`config.mk`:
```
export PLATFORM = asap7
export DESIGN_NAME = umi_tx_arb
export DESIGN_NICKNAME = d
export VERILOG_FILES = /design/src/rtl/umi_tx_arb.sv
export SDC_FILE = /design/constraint.sdc
export NUM_CORES = 1
export LEC_CHECK = 0
export BUFFER_PORTS_ARGS = -buffer_cell BUFx2_ASAP7_75t_R
export CORE_AREA = 1 1 44.8 45
export CORNER = TC
export DETAILED_ROUTE_END_ITERATION = 10
export DIE_AREA = 0 0 45.8 46
export SLEW_MARGIN = 20
export SYNTH_ARGS = -nofsm -noshare
export SYNTH_HDL_FRONTEND = slang
export SYNTH_SLANG_ARGS = --single-unit
```
`constraint.sdc`:
```
# times in ps, capacitances in fF
create_clock -name clk -period 610 [get_ports clk]
set_input_delay 0 -clock clk [delete_from_list [all_inputs] [get_ports clk]]
set_output_delay 0 -clock clk [all_outputs]
set_load 3 [all_outputs]
```
`src/rtl/umi_tx_arb.sv`:
```
`timescale 1ns/1ps
// -----------------------------------------------------------------------------
// umi_tx_arb
// Merges NPORTS UMI transmit sources into one UMI transmit stream.
// A round-robin pointer picks the first valid source at or after the pointer.
// The merged packet is held in a one-entry output register, so a packet that
// is accepted on one clock edge appears on the output after that edge.
// When a packet is accepted, the pointer moves to the slot after the winner.
//
// Ports
//   clk            clock; all state changes on its rising edge
//   rst            synchronous active-high reset
//   in_packet      source packets, source i occupies [i*PW +: PW]
//   in_valid       per-source valid
//   in_ready       per-source ready; only the granted source can see a 1
//   umi_packet_tx  merged packet toward the UMI TX sink
//   umi_valid_tx   merged valid
//   umi_ready_tx   sink ready
//   pkt_count      running count of accepted packets; wraps at 2^32
// -----------------------------------------------------------------------------
module umi_tx_arb #(
    parameter int NPORTS = 4,
    parameter int PW     = 256
) (
    input  logic                 clk,
    input  logic                 rst,
    input  logic [NPORTS*PW-1:0] in_packet,
    input  logic [NPORTS-1:0]    in_valid,
    output logic [NPORTS-1:0]    in_ready,
    output logic [PW-1:0]        umi_packet_tx,
    output logic                 umi_valid_tx,
    input  logic                 umi_ready_tx,
    output logic [31:0]          pkt_count
);

    localparam int              PTRW     = $clog2(NPORTS);
    // One extra bit holds ptr+k (at most 2*NPORTS-2) before it is folded back.
    localparam logic [PTRW:0]   NPORTS_W = (PTRW+1)'(NPORTS);
    localparam logic [PTRW-1:0] LAST_IDX = PTRW'(NPORTS - 1);

    logic [PTRW-1:0] ptr_q;
    logic [PTRW-1:0] ptr_d;
    logic [PW-1:0]   pkt_q;
    logic [PW-1:0]   pkt_d;
    logic            valid_q;
    logic            valid_d;
    logic [31:0]     cnt_q;
    logic [31:0]     cnt_d;

    logic            out_free_s;
    logic            gnt_found_s;
    logic [PTRW-1:0] gnt_idx_s;
    logic [PTRW:0]   sum_s;
    logic [PTRW:0]   cand_s;
    logic            xfer_s;

    // Rotating first-valid search that starts at the round-robin pointer
    always_comb begin
        gnt_found_s = 1'b0;
        gnt_idx_s   = '0;
        sum_s       = '0;
        cand_s      = '0;
        for (int k = 0; k < NPORTS; k++) begin
            sum_s       = {1'b0, ptr_q} + (PTRW+1)'(k);
            cand_s      = (sum_s >= NPORTS_W) ? (sum_s - NPORTS_W) : sum_s;
            // The first hit in search order wins; later hits cannot override it.
            gnt_idx_s   = (!gnt_found_s && in_valid[cand_s[PTRW-1:0]]) ? cand_s[PTRW-1:0] : gnt_idx_s;
            gnt_found_s = gnt_found_s | in_valid[cand_s[PTRW-1:0]];
        end
    end

    // The output slot can take a packet when it is empty or is being drained now.
    // Keeping rst in xfer_s forces every ready low during the reset cycle.
    assign out_free_s = ~valid_q | umi_ready_tx;
    assign xfer_s     = gnt_found_s & out_free_s & ~rst;

    // Ready goes to the granted source only; it never depends on packet contents
    always_comb begin
        in_ready = '0;
        if (xfer_s) begin
            in_ready[gnt_idx_s] = 1'b1;
        end else begin
            in_ready = '0;
        end
    end

    // Next state for the output slot, the pointer and the packet counter
    always_comb begin
        ptr_d   = ptr_q;
        pkt_d   = pkt_q;
        valid_d = valid_q;
        cnt_d   = cnt_q;
        if (xfer_s) begin
            pkt_d   = in_packet[int'(gnt_idx_s)*PW +: PW];
            valid_d = 1'b1;
            ptr_d   = (gnt_idx_s == LAST_IDX) ? '0 : (gnt_idx_s + PTRW'(1));
            cnt_d   = cnt_q + 32'd1;
        end else if (umi_ready_tx) begin
            valid_d = 1'b0;
        end else begin
            // Stalled or idle: hold the packet, the valid flag and the pointer.
            valid_d = valid_q;
        end
    end

    // State registers; reset drops any held packet and restarts the pointer at 0
    always_ff @(posedge clk) begin
        if (rst) begin
            ptr_q   <= '0;
            pkt_q   <= '0;
            valid_q <= 1'b0;
            cnt_q   <= 32'd0;
        end else begin
            ptr_q   <= ptr_d;
            pkt_q   <= pkt_d;
            valid_q <= valid_d;
            cnt_q   <= cnt_d;
        end
    end

    assign umi_packet_tx = pkt_q;
    assign umi_valid_tx  = valid_q;
    assign pkt_count     = cnt_q;

endmodule

```
==> results_tabular.tex, run 1 <==
\begin{tabular}{lr}
\hline
Metric & Value \\
\hline
\multicolumn{2}{l}{\textbf{Status}} \\
Outcome & finished clean \\
\multicolumn{2}{l}{\textbf{Place}} \\
DP HPWL & 17900 µm \\
Port-buffer cells & 1323 \\
Routability-driven placement congestion ratio & 0.644 \\
Placement-stage cell area & 412 µm² \\
\multicolumn{2}{l}{\textbf{Logic synthesis}} \\
Number of instances in the synthesized netlist & 2673 \\
Top\_reg\_cell synth & DFFHQNx1\_ASAP7\_75t\_R \\
Largest area contributor in the synthesized netlist & OA211x2\_ASAP7\_75t\_R \\
Mean cell area of the mapped netlist & 0.120 µm² \\
Count of state elements after synthesis & 291 \\
Largest cells by area after synthesis & OA211x2\_ASAP7\_75t\_R (37\%), DFFHQNx1\_ASAP7\_75t\_R (26\%), AO221x1\_ASAP7\_75t\_R (12\%), BUFx2\_ASAP7\_75t\_R (9.1\%), AO21x1\_ASAP7\_75t\_R (7.2\%) \\
Proportion of netlist area held by the largest area contributor & 37.2\% \\
Mapped Nets & 3704 \\
Synth warnings & 1 \\
Post-synthesis sequential area ratio & 26.4\% \\
Async set-or-reset flop fraction in the synthesized netlist & 0\% \\
Distinct cell type count after synthesis & 27 \\
Syn Std Cell Area & 322 µm² \\
Commonest cells in the netlist & OA211x2\_ASAP7\_75t\_R (1026), BUFx2\_ASAP7\_75t\_R (401), INVx1\_ASAP7\_75t\_R (295) \\
Library cell with the highest instance count after synthesis & OA211x2\_ASAP7\_75t\_R \\
\multicolumn{2}{l}{\textbf{Route}} \\
Sum of M4 wire segment lengths after detailed routing & 4370 µm \\
Wire length after detailed routing & 22700 µm \\
Total length of routed M3 wires & 9500 µm \\
Wl on M2 & 6930 µm \\
Drt first-iter violations & 1777 \\
Via count & 43500 \\
TritonRoute pass-1 iters & 7 \\
Number of design rule violations left after detail routing & 0 \\
Average via count per standard cell & 8.36 \\
Routed wire per std cell & 4.37 µm \\
Final ANT Viol Nets & 0 \\
\multicolumn{2}{l}{\textbf{Worst hold path}} \\
Class of the tightest hold or removal check & primary input to register \\
Count of cells along the worst hold path & 4 \\
\multicolumn{2}{l}{\textbf{Final layout}} \\
Count of antenna diodes in the layout & 0 \\
Final net count & 5816 \\
Area added between synthesis and finish & 56.3\% \\
Final standard cell area without fillers & 503 µm² \\
Final-layout fill cell count & 8560 \\
Fraction of final layout cells sized beyond drive strength 1 & 75.0\% \\
\multicolumn{2}{l}{\textbf{Clock tree}} \\
TritonCTS Buffers & 21 \\
Number of gates given a new drive strength after cts & 0 \\
Clock transition at the registers of the reported paths & 16 ps \\
Number of H-tree branching levels & 1 \\
Hold-fix buffers at CTS & 830 \\
Clock tree from TritonCTS & done \\
Setup bufs post-CTS & 0 \\
Maximum clock path buffer count & 3 \\
Buffer type at the clock tree root & BUFx16f\_ASAP7\_75t\_R \\
Clock tree sinks & 291 \\
Latest clock arrival within the worst-skew pair & 85 ps \\
\multicolumn{2}{l}{\textbf{Timing}} \\
Setup-violating endpoint count in the final report & 0 \\
Final critical path time including I/O delays and setup & 487 ps \\
Measured slew at the worst slew-check pin & 300 ps \\
Final Hold Viols & 0 \\
Max Freq & 2050 MHz \\
Max Clock Skew & 7.38 ps \\
Setup tns final & 0 ps \\
Max-slew violation count & 0 \\
Headroom to the max-slew limit & 6.13\% \\
Unrepaired setup endpoints after global routing & no \\
Crit share post-route & 79.9\% \\
\multicolumn{2}{l}{\textbf{Floorplanning}} \\
Top-Level Pins & 1324 \\
Area of the placeable core & 0.00191 mm² \\
Total number of placement rows & 162 \\
Effective utilization at floorplan & 16.8\% \\
Die outline area & 0.00211 mm² \\
Die width & 45.8 µm \\
Overall die height & 46 µm \\
\multicolumn{2}{l}{\textbf{Critical path}} \\
Depth of the worst register-to-register path & 9 \\
Endpoint kind of the worst setup timing path & output port \\
Critical path fanouts, max & 61 \\
Crit Path Category & register to output port \\
Arrival time reported for the critical path endpoint & 487 ps \\
Crit start category & register \\
Data required time of the worst path & 610 ps \\
\multicolumn{2}{l}{\textbf{GRT}} \\
Global Route Usage Sum & 12.1\% \\
Most used routing layer & M2 \\
Via count of the first global-routing pass & 36600 \\
M2 track utilization from global routing & 23.8\% \\
Maximum number of pins on one net before global-route repair & 148 \\
First-pass GRT wire length & 29200 µm \\
M3 track demand over resource in global routing & 21.6\% \\
Aggregate global routing overflow & 0 \\
M4 Use GR & 9.04\% \\
\multicolumn{2}{l}{\textbf{Job}} \\
Max-capacitance violation count & 0 \\
\multicolumn{2}{l}{\textbf{Power}} \\
Worst vdd rail ir drop & 2400 µV \\
Cell area power density & 6120 mW/mm² \\
Leakage power total & 468 nW \\
Total power consumption of the routed design & 3.08 mW \\
\hline
\end{tabular}
-- where the power goes --
part	total [mW]	switching (mW)	leakage [nW]	internal (mW)
clock	0.653	0.251	18.3	0.403
sequential	0.786	0.0320	65.7	0.754
combinational	1.64	0.824	384	0.816
total	3.08	1.11	468	1.97
-- cell families after synthesis --
group,count (synthesis),synth area share (%)
flops,291,26.4
simple gates,101,2.92
compound gates,1570,56.9
buf+inv,699,13.2
xor+xnor,12,0.598
-- area by class of cell --
class	instances	area (µm²)	area share [%]
clock buffers	31	10.9	2.16
clock inverters	6	0.831	0.165
inverters	296	13.0	2.58
multi-input cells	1683	195	38.7
flip-flops and latches	291	84.9	16.9
well taps	406	11.8	2.35
repair buffers	2492	187	37.2
-- registers in the layout, summed over array words and instances, names as in the netlist --
| signal | flops |
|---|---|
| pkt_count | 32 |
| umi_valid_tx | 1 |
| umi_packet_tx | 256 |
| ptr_q | 2 |
-- worst max-delay path, cell delays in order (launching register included) --
cell and delay, ps:
DFFHQNx1_ASAP7_75t_R 76, AO221x2_ASAP7_75t_R 86, OA21x2_ASAP7_75t_R 85, BUFx10_ASAP7_75t_R 61, AND3x1_ASAP7_75t_R 34, BUFx2_ASAP7_75t_R 25
-- path summary, 6_finish.rpt --
| check | from | end | slack [ps] |
|---|---|---|---|
| setup / recovery | ptr_q[0]$_SDFFE_PP0P_ | in_ready[0] | 123 |
| setup reg to reg | ptr_q[1]$_SDFFE_PP0P_ | umi_packet_tx[166]$_SDFFE_PP0P_ | 127 |
| hold reg to reg | pkt_count[6]$_SDFFE_PP0P_ | pkt_count[6]$_SDFFE_PP0P_ | 59 |
| hold / removal | in_packet[229] | umi_packet_tx[229]$_SDFFE_PP0P_ | 3 |
-- per-stage QoR --
stage | std cells | worst slack (ps) | hold WS (ps) | util, %
global route | 5205 | 88.9 | 0.0411 | 26.3
global placement | 4093 | 157 | 27.8 | 21.5
CTS | 4963 | 97.6 | -47.2 | 25.3
floorplan | 2673 | 299 | -5.29 | -
detailed placement | 4096 | 167 | 28.2 | 21.6
finish | 5205 | 123 | 2.79 | 26.3
-- layer usage --
layer / vias to the layer above / share of wire [%]
M7: - / 0.018
M6: 6 / 0.062
M1: 14800 / -
M2: 22600 / 30
M4: 927 / 19
M5: 18 / 8.4
M3: 5135 / 42
-- placed cells by master, fill, tap and decap left out, types with 3 or more instances in the layout --
cell type                n
AO221x1_ASAP7_75t_R    256
BUFx10_ASAP7_75t_R      13
INVx1_ASAP7_75t_R      295
BUFx6f_ASAP7_75t_R      28
BUFx2_ASAP7_75t_R     2395
AND2x2_ASAP7_75t_R      13
NAND2x1_ASAP7_75t_R      5
OR3x1_ASAP7_75t_R       21
BUFx4f_ASAP7_75t_R       3
BUFx24_ASAP7_75t_R      23
BUFx3_ASAP7_75t_R       57
OR2x2_ASAP7_75t_R        9
XNOR2x2_ASAP7_75t_R     12
AND3x1_ASAP7_75t_R      24
OR5x1_ASAP7_75t_R        9
BUFx16f_ASAP7_75t_R      4
OA211x2_ASAP7_75t_R   1026
DFFHQNx1_ASAP7_75t_R   291
NOR2x1_ASAP7_75t_R       6
AOI21x1_ASAP7_75t_R      3
OAI21x1_ASAP7_75t_R     11
AOI221x1_ASAP7_75t_R     3
AO21x1_ASAP7_75t_R     265
OR4x1_ASAP7_75t_R        9
(Power assumes the default switching activity.)
==> run 2: changes to the inputs <==
--- a/config.mk
+++ b/config.mk
@@ -6,10 +6,10 @@
 export NUM_CORES = 1
 export LEC_CHECK = 0
 export BUFFER_PORTS_ARGS = -buffer_cell BUFx2_ASAP7_75t_R
-export CORE_AREA = 1 1 44.8 45
+export CORE_AREA = 1 1 43.8 44
 export CORNER = TC
 export DETAILED_ROUTE_END_ITERATION = 10
-export DIE_AREA = 0 0 45.8 46
+export DIE_AREA = 0 0 44.8 45
 export SLEW_MARGIN = 20
 export SYNTH_ARGS = -nofsm -noshare
 export SYNTH_HDL_FRONTEND = slang
==> constraint.sdc (replaced) <==
# times in ps, capacitances in fF
create_clock -name clk -period 420 [get_ports clk]
set_input_delay 0 -clock clk [delete_from_list [all_inputs] [get_ports clk]]
set_output_delay 0 -clock clk [all_outputs]
set_load 3 [all_outputs]
==> results_tabular.tex, run 2 (synthesized netlist as in run 1, its figures left out) <==
\begin{tabular}{lr}
\hline
Metric & Value \\
\hline
\multicolumn{2}{l}{\textbf{Place}} \\
DP HPWL & 17900 µm (about the same) \\
Port-buffer cells & 1323 (unchanged) \\
Number of placed instances with taps included & 4098 (was 4096) \\
Minimum setup slack after placement & 30.3 ps (was 167 ps) \\
Routability-driven placement congestion ratio & 0.635 (was 0.644) \\
\multicolumn{2}{l}{\textbf{Final layout}} \\
Area of the multi-input gates & 195 µm² (about the same) \\
FF+latch area & 84.9 µm² (about the same) \\
Count of antenna diodes in the layout & 0 (unchanged) \\
Core Util, Final & 27.7\% (was 26.3\%) \\
Final net count & 5829 (was 5816) \\
Largest register FFs & 256 (unchanged) \\
Area added between synthesis and finish & 57.1\% (was 56.3\%) \\
Fraction of final layout cells sized beyond drive strength 1 & 75.1\% (was 75.0\%) \\
Final-layout fill cell count & 8383 (was 8560) \\
Most common library cell in the layout ignoring fill and taps & BUFx2\_ASAP7\_75t\_R (unchanged) \\
Number of non-filler instances in the completed layout & 5206 (was 5205) \\
Top library cells by usage in the layout, fill and taps aside & BUFx2\_ASAP7\_75t\_R (2381), OA211x2\_ASAP7\_75t\_R (1026), INVx1\_ASAP7\_75t\_R (295) (was BUFx2\_ASAP7\_75t\_R (2395), OA211x2\_ASAP7\_75t\_R (1026), INVx1\_ASAP7\_75t\_R (295)) \\
\multicolumn{2}{l}{\textbf{Timing}} \\
Max Freq & 2250 MHz \\
Measured slew at the worst slew-check pin & 262 ps (was 300 ps) \\
Crit share post-route & 106\% \\
Max-slew violation count & 0 (unchanged) \\
Final critical path time including I/O delays and setup & 445 ps \\
Final Hold Viols & 0 (unchanged) \\
Setup-violating endpoint count in the final report & 76 (was 0) \\
Headroom to the max-slew limit & 18.1\% (was 6.13\%) \\
Crit path setup slack, layout & -25.1 ps (was 123 ps) \\
Max Clock Skew & 10.7 ps (was 7.38 ps) \\
Setup tns final & -1076 ps (was 0 ps) \\
Worst hold-check slack & 3.01 ps (was 2.79 ps) \\
\multicolumn{2}{l}{\textbf{Critical path}} \\
Setup slack of the most critical reg-to-reg path & -25 ps (was 127 ps) \\
Endpoint of the most critical setup path & umi\_packet\_tx[172]\$\_SDFFE\_PP0P\_ (was in\_ready[0]) \\
Most used cell, CP & OA211x2\_ASAP7\_75t\_R \\
WP buf/inv & 4 (was 2) \\
Data required time of the worst path & 504 ps (was 610 ps) \\
Largest stage delay on the critical path & 68 ps (was 86 ps) \\
Arrival time reported for the critical path endpoint & 529 ps (was 487 ps) \\
Crit start category & register (unchanged) \\
Depth of the worst register-to-register path & 8 (was 9) \\
Critical path fanouts, max & 63 (was 61) \\
Master of the slowest instance on the critical path & DFFHQNx1\_ASAP7\_75t\_R (was AO221x2\_ASAP7\_75t\_R) \\
Levels on crit path & 8 (was 5) \\
Endpoint kind of the worst setup timing path & register (was output port) \\
Reg-to-Reg Start & ptr\_q[1]\$\_SDFFE\_PP0P\_ (unchanged) \\
Sequence of cells on the critical path & INVx2 > NAND2x2 > BUFx10 > BUFx4f > OA211x2 > OA211x2 > AO221x1 > BUFx2 (was AO221x2 > OA21x2 > BUFx10 > AND3x1 > BUFx2) \\
Worst setup path startpoint & ptr\_q[1]\$\_SDFFE\_PP0P\_ (was ptr\_q[0]\$\_SDFFE\_PP0P\_) \\
Crit path max-delay family & buffers and inverters (was compound AO/OA/AOI/OAI gates) \\
Crit Path Category & register to register (was register to output port) \\
Reg2Reg Capture Point & umi\_packet\_tx[172]\$\_SDFFE\_PP0P\_ (was umi\_packet\_tx[166]\$\_SDFFE\_PP0P\_) \\
\multicolumn{2}{l}{\textbf{GRT}} \\
First-pass GRT wire length & 28900 µm (was 29200 µm) \\
Maximum number of pins on one net before global-route repair & 178 (was 148) \\
Via count of the first global-routing pass & 36200 (was 36600) \\
Aggregate global routing overflow & 0 (unchanged) \\
Global Route Usage Sum & 12.5\% (was 12.1\%) \\
\multicolumn{2}{l}{\textbf{Route}} \\
Drt first-iter violations & 1756 (was 1777) \\
Number of design rule violations left after detail routing & 0 (unchanged) \\
Via count & 43500 (about the same) \\
Average via count per standard cell & 8.35 (was 8.36) \\
TritonRoute pass-1 iters & 6 (was 7) \\
Wire length after detailed routing & 22800 µm (was 22700 µm) \\
Final ANT Viol Nets & 0 (unchanged) \\
Routed wire per std cell & 4.37 µm (about the same) \\
\multicolumn{2}{l}{\textbf{Floorplanning}} \\
Die width & 44.8 µm (was 45.8 µm) \\
Top-Level Pins & 1324 (unchanged) \\
Overall die height & 45 µm (was 46 µm) \\
Die outline area & 0.00202 mm² (was 0.00211 mm²) \\
Area of the placeable core & 0.00182 mm² (was 0.00191 mm²) \\
Total number of placement rows & 158 (was 162) \\
Effective utilization at floorplan & 17.6\% (was 16.8\%) \\
\multicolumn{2}{l}{\textbf{Clock tree}} \\
TritonCTS Buffers & 21 (unchanged) \\
Number of H-tree branching levels & 1 (unchanged) \\
Buffer type at the clock tree root & BUFx16f\_ASAP7\_75t\_R (unchanged) \\
Clock transition at the registers of the reported paths & 17 ps (was 16 ps) \\
Maximum clock path buffer count & 3 (unchanged) \\
Latest clock arrival within the worst-skew pair & 91 ps (was 85 ps) \\
Clock tree sinks & 291 (unchanged) \\
Clock tree from TritonCTS & done (unchanged) \\
\multicolumn{2}{l}{\textbf{Power}} \\
Leakage power total & 473 nW (was 468 nW) \\
Worst vdd rail ir drop & 5320 µV (was 2400 µV) \\
Cell area power density & 8830 mW/mm² (was 6120 mW/mm²) \\
\multicolumn{2}{l}{\textbf{Status}} \\
Outcome & complete, but fails checks (was finished clean) \\
Violations in the final reports & negative setup slack \\
\multicolumn{2}{l}{\textbf{Worst hold path}} \\
Class of the tightest hold or removal check & primary input to register (unchanged) \\
\multicolumn{2}{l}{\textbf{Job}} \\
Max-capacitance violation count & 0 (unchanged) \\
\hline
\end{tabular}
run 2: changes by cell type in the layout (fill, tap and decap cells not counted), sizes merged:
cell / previous run / this run
CKINVDC: 1 / 2
INV: 301 / 300
BUF: 2523 / 2534
run 2: repair_timing:
action                                 CTS  global route
resized for setup                        2            21
pin swaps                                2            60
cloned                                   0             4
setup buffers                            3             9
endpoints found under the hold margin  277            81
hold buffers                           830           223
setup endpoints to repair                4           109
run 2: layout make-up:
type,count,area share (%)
Timing Repair Buffer,2505,37.7
Clock inverter,6,0.202
Sequential cell,291,16.8
Clock buffer,29,1.96
Tap cell,396,2.28
Inverter,296,2.56
Multi-Input combinational cell,1683,38.5
run 2: power by group:
part | switching, mW | internal (mW) | total (mW)
registers | 0.0449 | 1.10 | 1.14
clock network | 0.362 | 0.533 | 0.895
logic | 1.21 | 1.21 | 2.43
total | 1.62 | 2.84 | 4.47
run 2: worst reg2reg max path, stage by stage, from the launching register on:
cell and delay (ps):
DFFHQNx1_ASAP7_75t_R 68, INVx2_ASAP7_75t_R 25, NAND2x2_ASAP7_75t_R 26, BUFx10_ASAP7_75t_R 40
BUFx4f_ASAP7_75t_R 149, OA211x2_ASAP7_75t_R 38, OA211x2_ASAP7_75t_R 37, AO221x1_ASAP7_75t_R 34
BUFx2_ASAP7_75t_R 20
run 2: per-layer routing:
| layer | routed length [µm] | share of wire, % | vias to the layer above | track usage (%) |
|---|---|---|---|---|
| M2 | 6870 | 30 | 22600 | 24.5 |
| M6 | 10 | 0.044 | 2 | 0 |
| M3 | 9390 | 41 | 5097 | 22.3 |
| M4 | 4590 | 20 | 976 | 9.67 |
| M7 | 0 | 0 | - | 0 |
| M5 | 1880 | 8.3 | 14 | 5.91 |
| M1 | - | - | 14800 | - |
run 2: metrics by stage:
stage | total power, mW | instance area [µm²]
floorplan | 2.48 | 322
global placement | 3.16 | 413
detailed placement | 3.16 | 413
CTS | 4.36 | 485
global route | 4.60 | 506
finish | 4.47 | 506
run 2: worst min path at each step:
stage / cells past startpoint / to / from / slack [ps]
floorplan: 1 / umi_valid_tx$_SDFFE_PP0P_ / rst / -5
global placement: 2 / umi_valid_tx$_SDFFE_PP0P_ / rst / 27
detailed placement: 2 / umi_valid_tx$_SDFFE_PP0P_ / rst / 28
CTS: 3 / umi_packet_tx[7]$_SDFFE_PP0P_ / in_packet[519] / -50
global route: 5 / umi_packet_tx[27]$_SDFFE_PP0P_ / in_packet[27] / -0.6
finish: 4 / umi_packet_tx[152]$_SDFFE_PP0P_ / in_packet[152] / 3
==> run 3: changes to the inputs <==
--- a/config.mk
+++ b/config.mk
@@ -10,6 +10,7 @@
 export CORNER = TC
 export DETAILED_ROUTE_END_ITERATION = 10
 export DIE_AREA = 0 0 44.8 45
+export PLACE_DENSITY = 0.43
 export SLEW_MARGIN = 20
 export SYNTH_ARGS = -nofsm -noshare
 export SYNTH_HDL_FRONTEND = slang
==> results_tabular.tex, run 3 (synthesized netlist as in run 1, its figures left out) <==
\begin{tabular}{lr}
\hline
Metric & Value \\
\hline
\multicolumn{2}{l}{\textbf{Status}} \\
Outcome & complete, but fails checks (unchanged) \\
Violations in the final reports & negative setup slack (unchanged) \\
\multicolumn{2}{l}{\textbf{GRT}} \\
Via count of the first global-routing pass & 36500 (was 36200) \\
Global Route Usage Sum & 11.7\% (was 12.5\%) \\
Aggregate global routing overflow & 0 (unchanged) \\
Maximum number of pins on one net before global-route repair & 77 (was 178) \\
First-pass GRT wire length & 27500 µm (was 28900 µm) \\
\multicolumn{2}{l}{\textbf{Power}} \\
Leakage power total & 481 nW (was 473 nW) \\
Total power consumption of the routed design & 4.50 mW (was 4.47 mW) \\
Cell area power density & 8750 mW/mm² (was 8830 mW/mm²) \\
Worst vdd rail ir drop & 3840 µV (was 5320 µV) \\
Cell-internal power & 2.91 mW (was 2.84 mW) \\
Switching share of total power & 35.4\% (was 36.3\%) \\
Sequential fraction of design power & 25.4\% (was 25.6\%) \\
Clock group share of total power & 21.5\% (was 20.0\%) \\
Logic pwr share & 53.1\% (was 54.4\%) \\
Net Sw Power & 1.59 mW (was 1.62 mW) \\
\multicolumn{2}{l}{\textbf{Final layout}} \\
Core Util, Final & 28.2\% (was 27.7\%) \\
Final net count & 5969 (was 5829) \\
Area added between synthesis and finish & 59.8\% (was 57.1\%) \\
Top library cells by usage in the layout, fill and taps aside & BUFx2\_ASAP7\_75t\_R (2501), OA211x2\_ASAP7\_75t\_R (1026), INVx1\_ASAP7\_75t\_R (295) (was BUFx2\_ASAP7\_75t\_R (2381), OA211x2\_ASAP7\_75t\_R (1026), INVx1\_ASAP7\_75t\_R (295)) \\
Final standard cell area without fillers & 514 µm² (was 506 µm²) \\
Most common library cell in the layout ignoring fill and taps & BUFx2\_ASAP7\_75t\_R (unchanged) \\
Largest register FFs & 256 (unchanged) \\
Fraction of final layout cells sized beyond drive strength 1 & 75.8\% (was 75.1\%) \\
Count of antenna diodes in the layout & 0 (unchanged) \\
Number of non-filler instances in the completed layout & 5349 (was 5206) \\
\multicolumn{2}{l}{\textbf{Timing}} \\
Setup-violating endpoint count in the final report & 8 (was 76) \\
Max Freq & 2350 MHz (was 2250 MHz) \\
Crit share post-route & 101\% (was 106\%) \\
Headroom to the max-slew limit & 36.3\% (was 18.1\%) \\
Final critical path time including I/O delays and setup & 426 ps (was 445 ps) \\
Measured slew at the worst slew-check pin & 204 ps (was 262 ps) \\
Unrepaired setup endpoints after global routing & no \\
Crit path setup slack, layout & -5.62 ps (was -25.1 ps) \\
Final Hold Viols & 0 (unchanged) \\
Max-slew violation count & 0 (unchanged) \\
Max Clock Skew & 10.6 ps (was 10.7 ps) \\
Setup tns final & -19.0 ps (was -1076 ps) \\
Worst hold-check slack & 4.76 ps (was 3.01 ps) \\
\multicolumn{2}{l}{\textbf{Critical path}} \\
Data required time of the worst path & 501 ps (was 504 ps) \\
Setup slack of the most critical reg-to-reg path & -6 ps (was -25 ps) \\
Arrival time reported for the critical path endpoint & 507 ps (was 529 ps) \\
Sequence of cells on the critical path & BUFx3 > INVx2 > AOI221x1 > BUFx6f > BUFx6f > OA211x2 > AO21x1 > BUFx2 > AO221x1 > BUFx2 (was INVx2 > NAND2x2 > BUFx10 > BUFx4f > OA211x2 > OA211x2 > AO221x1 > BUFx2) \\
Reg2Reg Capture Point & umi\_packet\_tx[156]\$\_SDFFE\_PP0P\_ (was umi\_packet\_tx[172]\$\_SDFFE\_PP0P\_) \\
Crit start category & register (unchanged) \\
Depth of the worst register-to-register path & 10 (was 8) \\
Master of the slowest instance on the critical path & OA211x2\_ASAP7\_75t\_R (was DFFHQNx1\_ASAP7\_75t\_R) \\
Reg-to-Reg Start & ptr\_q[1]\$\_SDFFE\_PP0P\_ (unchanged) \\
Largest stage delay on the critical path & 73 ps (was 68 ps) \\
Endpoint kind of the worst setup timing path & register (unchanged) \\
Critical path fanouts, max & 76 (was 63) \\
Crit Path Category & register to register (unchanged) \\
\multicolumn{2}{l}{\textbf{Route}} \\
Drt first-iter violations & 1474 (was 1756) \\
Sum of M4 wire segment lengths after detailed routing & 3630 µm (was 4590 µm) \\
Average via count per standard cell & 8.05 (was 8.35) \\
Via count & 43100 (was 43500) \\
Routed wire per std cell & 3.95 µm (was 4.37 µm) \\
Wl on M2 & 7040 µm (was 6870 µm) \\
Final ANT Viol Nets & 0 (unchanged) \\
TritonRoute pass-1 iters & 5 (was 6) \\
Total length of routed M3 wires & 8720 µm (was 9390 µm) \\
Number of design rule violations left after detail routing & 0 (unchanged) \\
Wire length after detailed routing & 21200 µm (was 22800 µm) \\
\multicolumn{2}{l}{\textbf{Worst hold path}} \\
Count of cells along the worst hold path & 5 (was 4) \\
Endpoint with the worst hold slack & umi\_packet\_tx[179]\$\_SDFFE\_PP0P\_ (was umi\_packet\_tx[152]\$\_SDFFE\_PP0P\_) \\
HP Start & in\_packet[179] (was in\_packet[152]) \\
Class of the tightest hold or removal check & primary input to register (unchanged) \\
\multicolumn{2}{l}{\textbf{Floorplanning}} \\
Top-Level Pins & 1324 (unchanged) \\
Area of the placeable core & 0.00182 mm² (unchanged) \\
Die outline area & 0.00202 mm² (unchanged) \\
Overall die height & 45 µm (unchanged) \\
Effective utilization at floorplan & 17.6\% (unchanged) \\
Die width & 44.8 µm (unchanged) \\
Total number of placement rows & 158 (unchanged) \\
\multicolumn{2}{l}{\textbf{Place}} \\
Number of placed instances with taps included & 4137 (was 4098) \\
DP HPWL & 16200 µm (was 17900 µm) \\
Minimum setup slack after placement & 56.4 ps (was 30.3 ps) \\
Routability-driven placement congestion ratio & 0.595 (was 0.635) \\
Port-buffer cells & 1323 (unchanged) \\
Placement-stage cell area & 417 µm² (was 413 µm²) \\
\multicolumn{2}{l}{\textbf{Clock tree}} \\
Latest clock arrival within the worst-skew pair & 91 ps (about the same) \\
Clock tree sinks & 291 (unchanged) \\
TritonCTS Buffers & 22 (was 21) \\
Clock tree from TritonCTS & done (unchanged) \\
Clock transition at the registers of the reported paths & 16 ps (was 17 ps) \\
Maximum clock path buffer count & 3 (unchanged) \\
Buffer type at the clock tree root & BUFx16f\_ASAP7\_75t\_R (unchanged) \\
Number of H-tree branching levels & 1 (unchanged) \\
\multicolumn{2}{l}{\textbf{Job}} \\
Max-capacitance violation count & 0 (unchanged) \\
\hline
\end{tabular}
[run 3: cell types whose count changed in the layout (fill, tap and decap cells not counted), moves of 3 or more]
cell | before | now
BUFx6f_ASAP7_75t_R | 44 | 55
BUFx2_ASAP7_75t_R | 2381 | 2501
BUFx8_ASAP7_75t_R | 3 | 0
BUFx24_ASAP7_75t_R | 23 | 20
BUFx12f_ASAP7_75t_R | 3 | 0
BUFx3_ASAP7_75t_R | 64 | 89
[run 3: worst max path at each step]
stage                     slack [ps]  depth (start not counted)                  startpoint                         endpoint
after CTS                          9                          6       ptr_q[0]$_SDFFE_PP0P_                      in_ready[0]
after floorplan                  109                          5  pkt_count[21]$_SDFFE_PP0P_       pkt_count[31]$_SDFFE_PP0P_
after global placement            57                          8       ptr_q[1]$_SDFFE_PP0P_  umi_packet_tx[204]$_SDFFE_PP0P_
after global routing             0.4                         10       ptr_q[1]$_SDFFE_PP0P_  umi_packet_tx[159]$_SDFFE_PP0P_
final                             -6                         10       ptr_q[1]$_SDFFE_PP0P_  umi_packet_tx[156]$_SDFFE_PP0P_
after detailed placement          56                          8       ptr_q[1]$_SDFFE_PP0P_  umi_packet_tx[200]$_SDFFE_PP0P_
[run 3: what timing repair did]
action | CTS | global route
endpoints found under the setup margin | 0 | 14
resized for setup | 0 | 2
setup buffers | 0 | 0
hold endpoints to repair | 288 | 124
hold buffers | 837 | 336
[run 3: routing by layer]
layer | vias up | GRT usage (%) | share of wire, %
M1 | 15100 | - | -
M2 | 23100 | 24.0 | 33
M3 | 4042 | 20.6 | 41
M4 | 867 | 7.99 | 17
M5 | 10 | 5.68 | 8.3
M6 | 0 | 0 | 0.0047
M7 | - | 0 | 0
[run 3: final cells by class]
cell class	instances	area, µm²
Clock inverter	5	0.729
Inverter	296	13.0
Fill cell	9061	1310
Timing Repair Buffer	2644	198
Sequential cell	291	84.9
Clock buffer	34	11.1
Tap cell	396	11.5
Multi-Input combinational cell	1683	195
[run 3: critical path, delay by kind of cell, from the launching register on]
kind	cells	cell delay, ps
buffers and inverters	6	148
DFF	1	57
AOI/OAI and AO/OA	4	151
[run 3: power groups by stage]
stage               Sequential [mW]  Clock [mW]  Combinational (mW)
floorplan                      1.16           0                1.32
global placement               1.17           0                1.98
detailed placement             1.17           0                1.98
CTS                            1.14       0.970                2.30
global route                   1.15       0.998                2.50
finish                         1.14       0.968                2.39
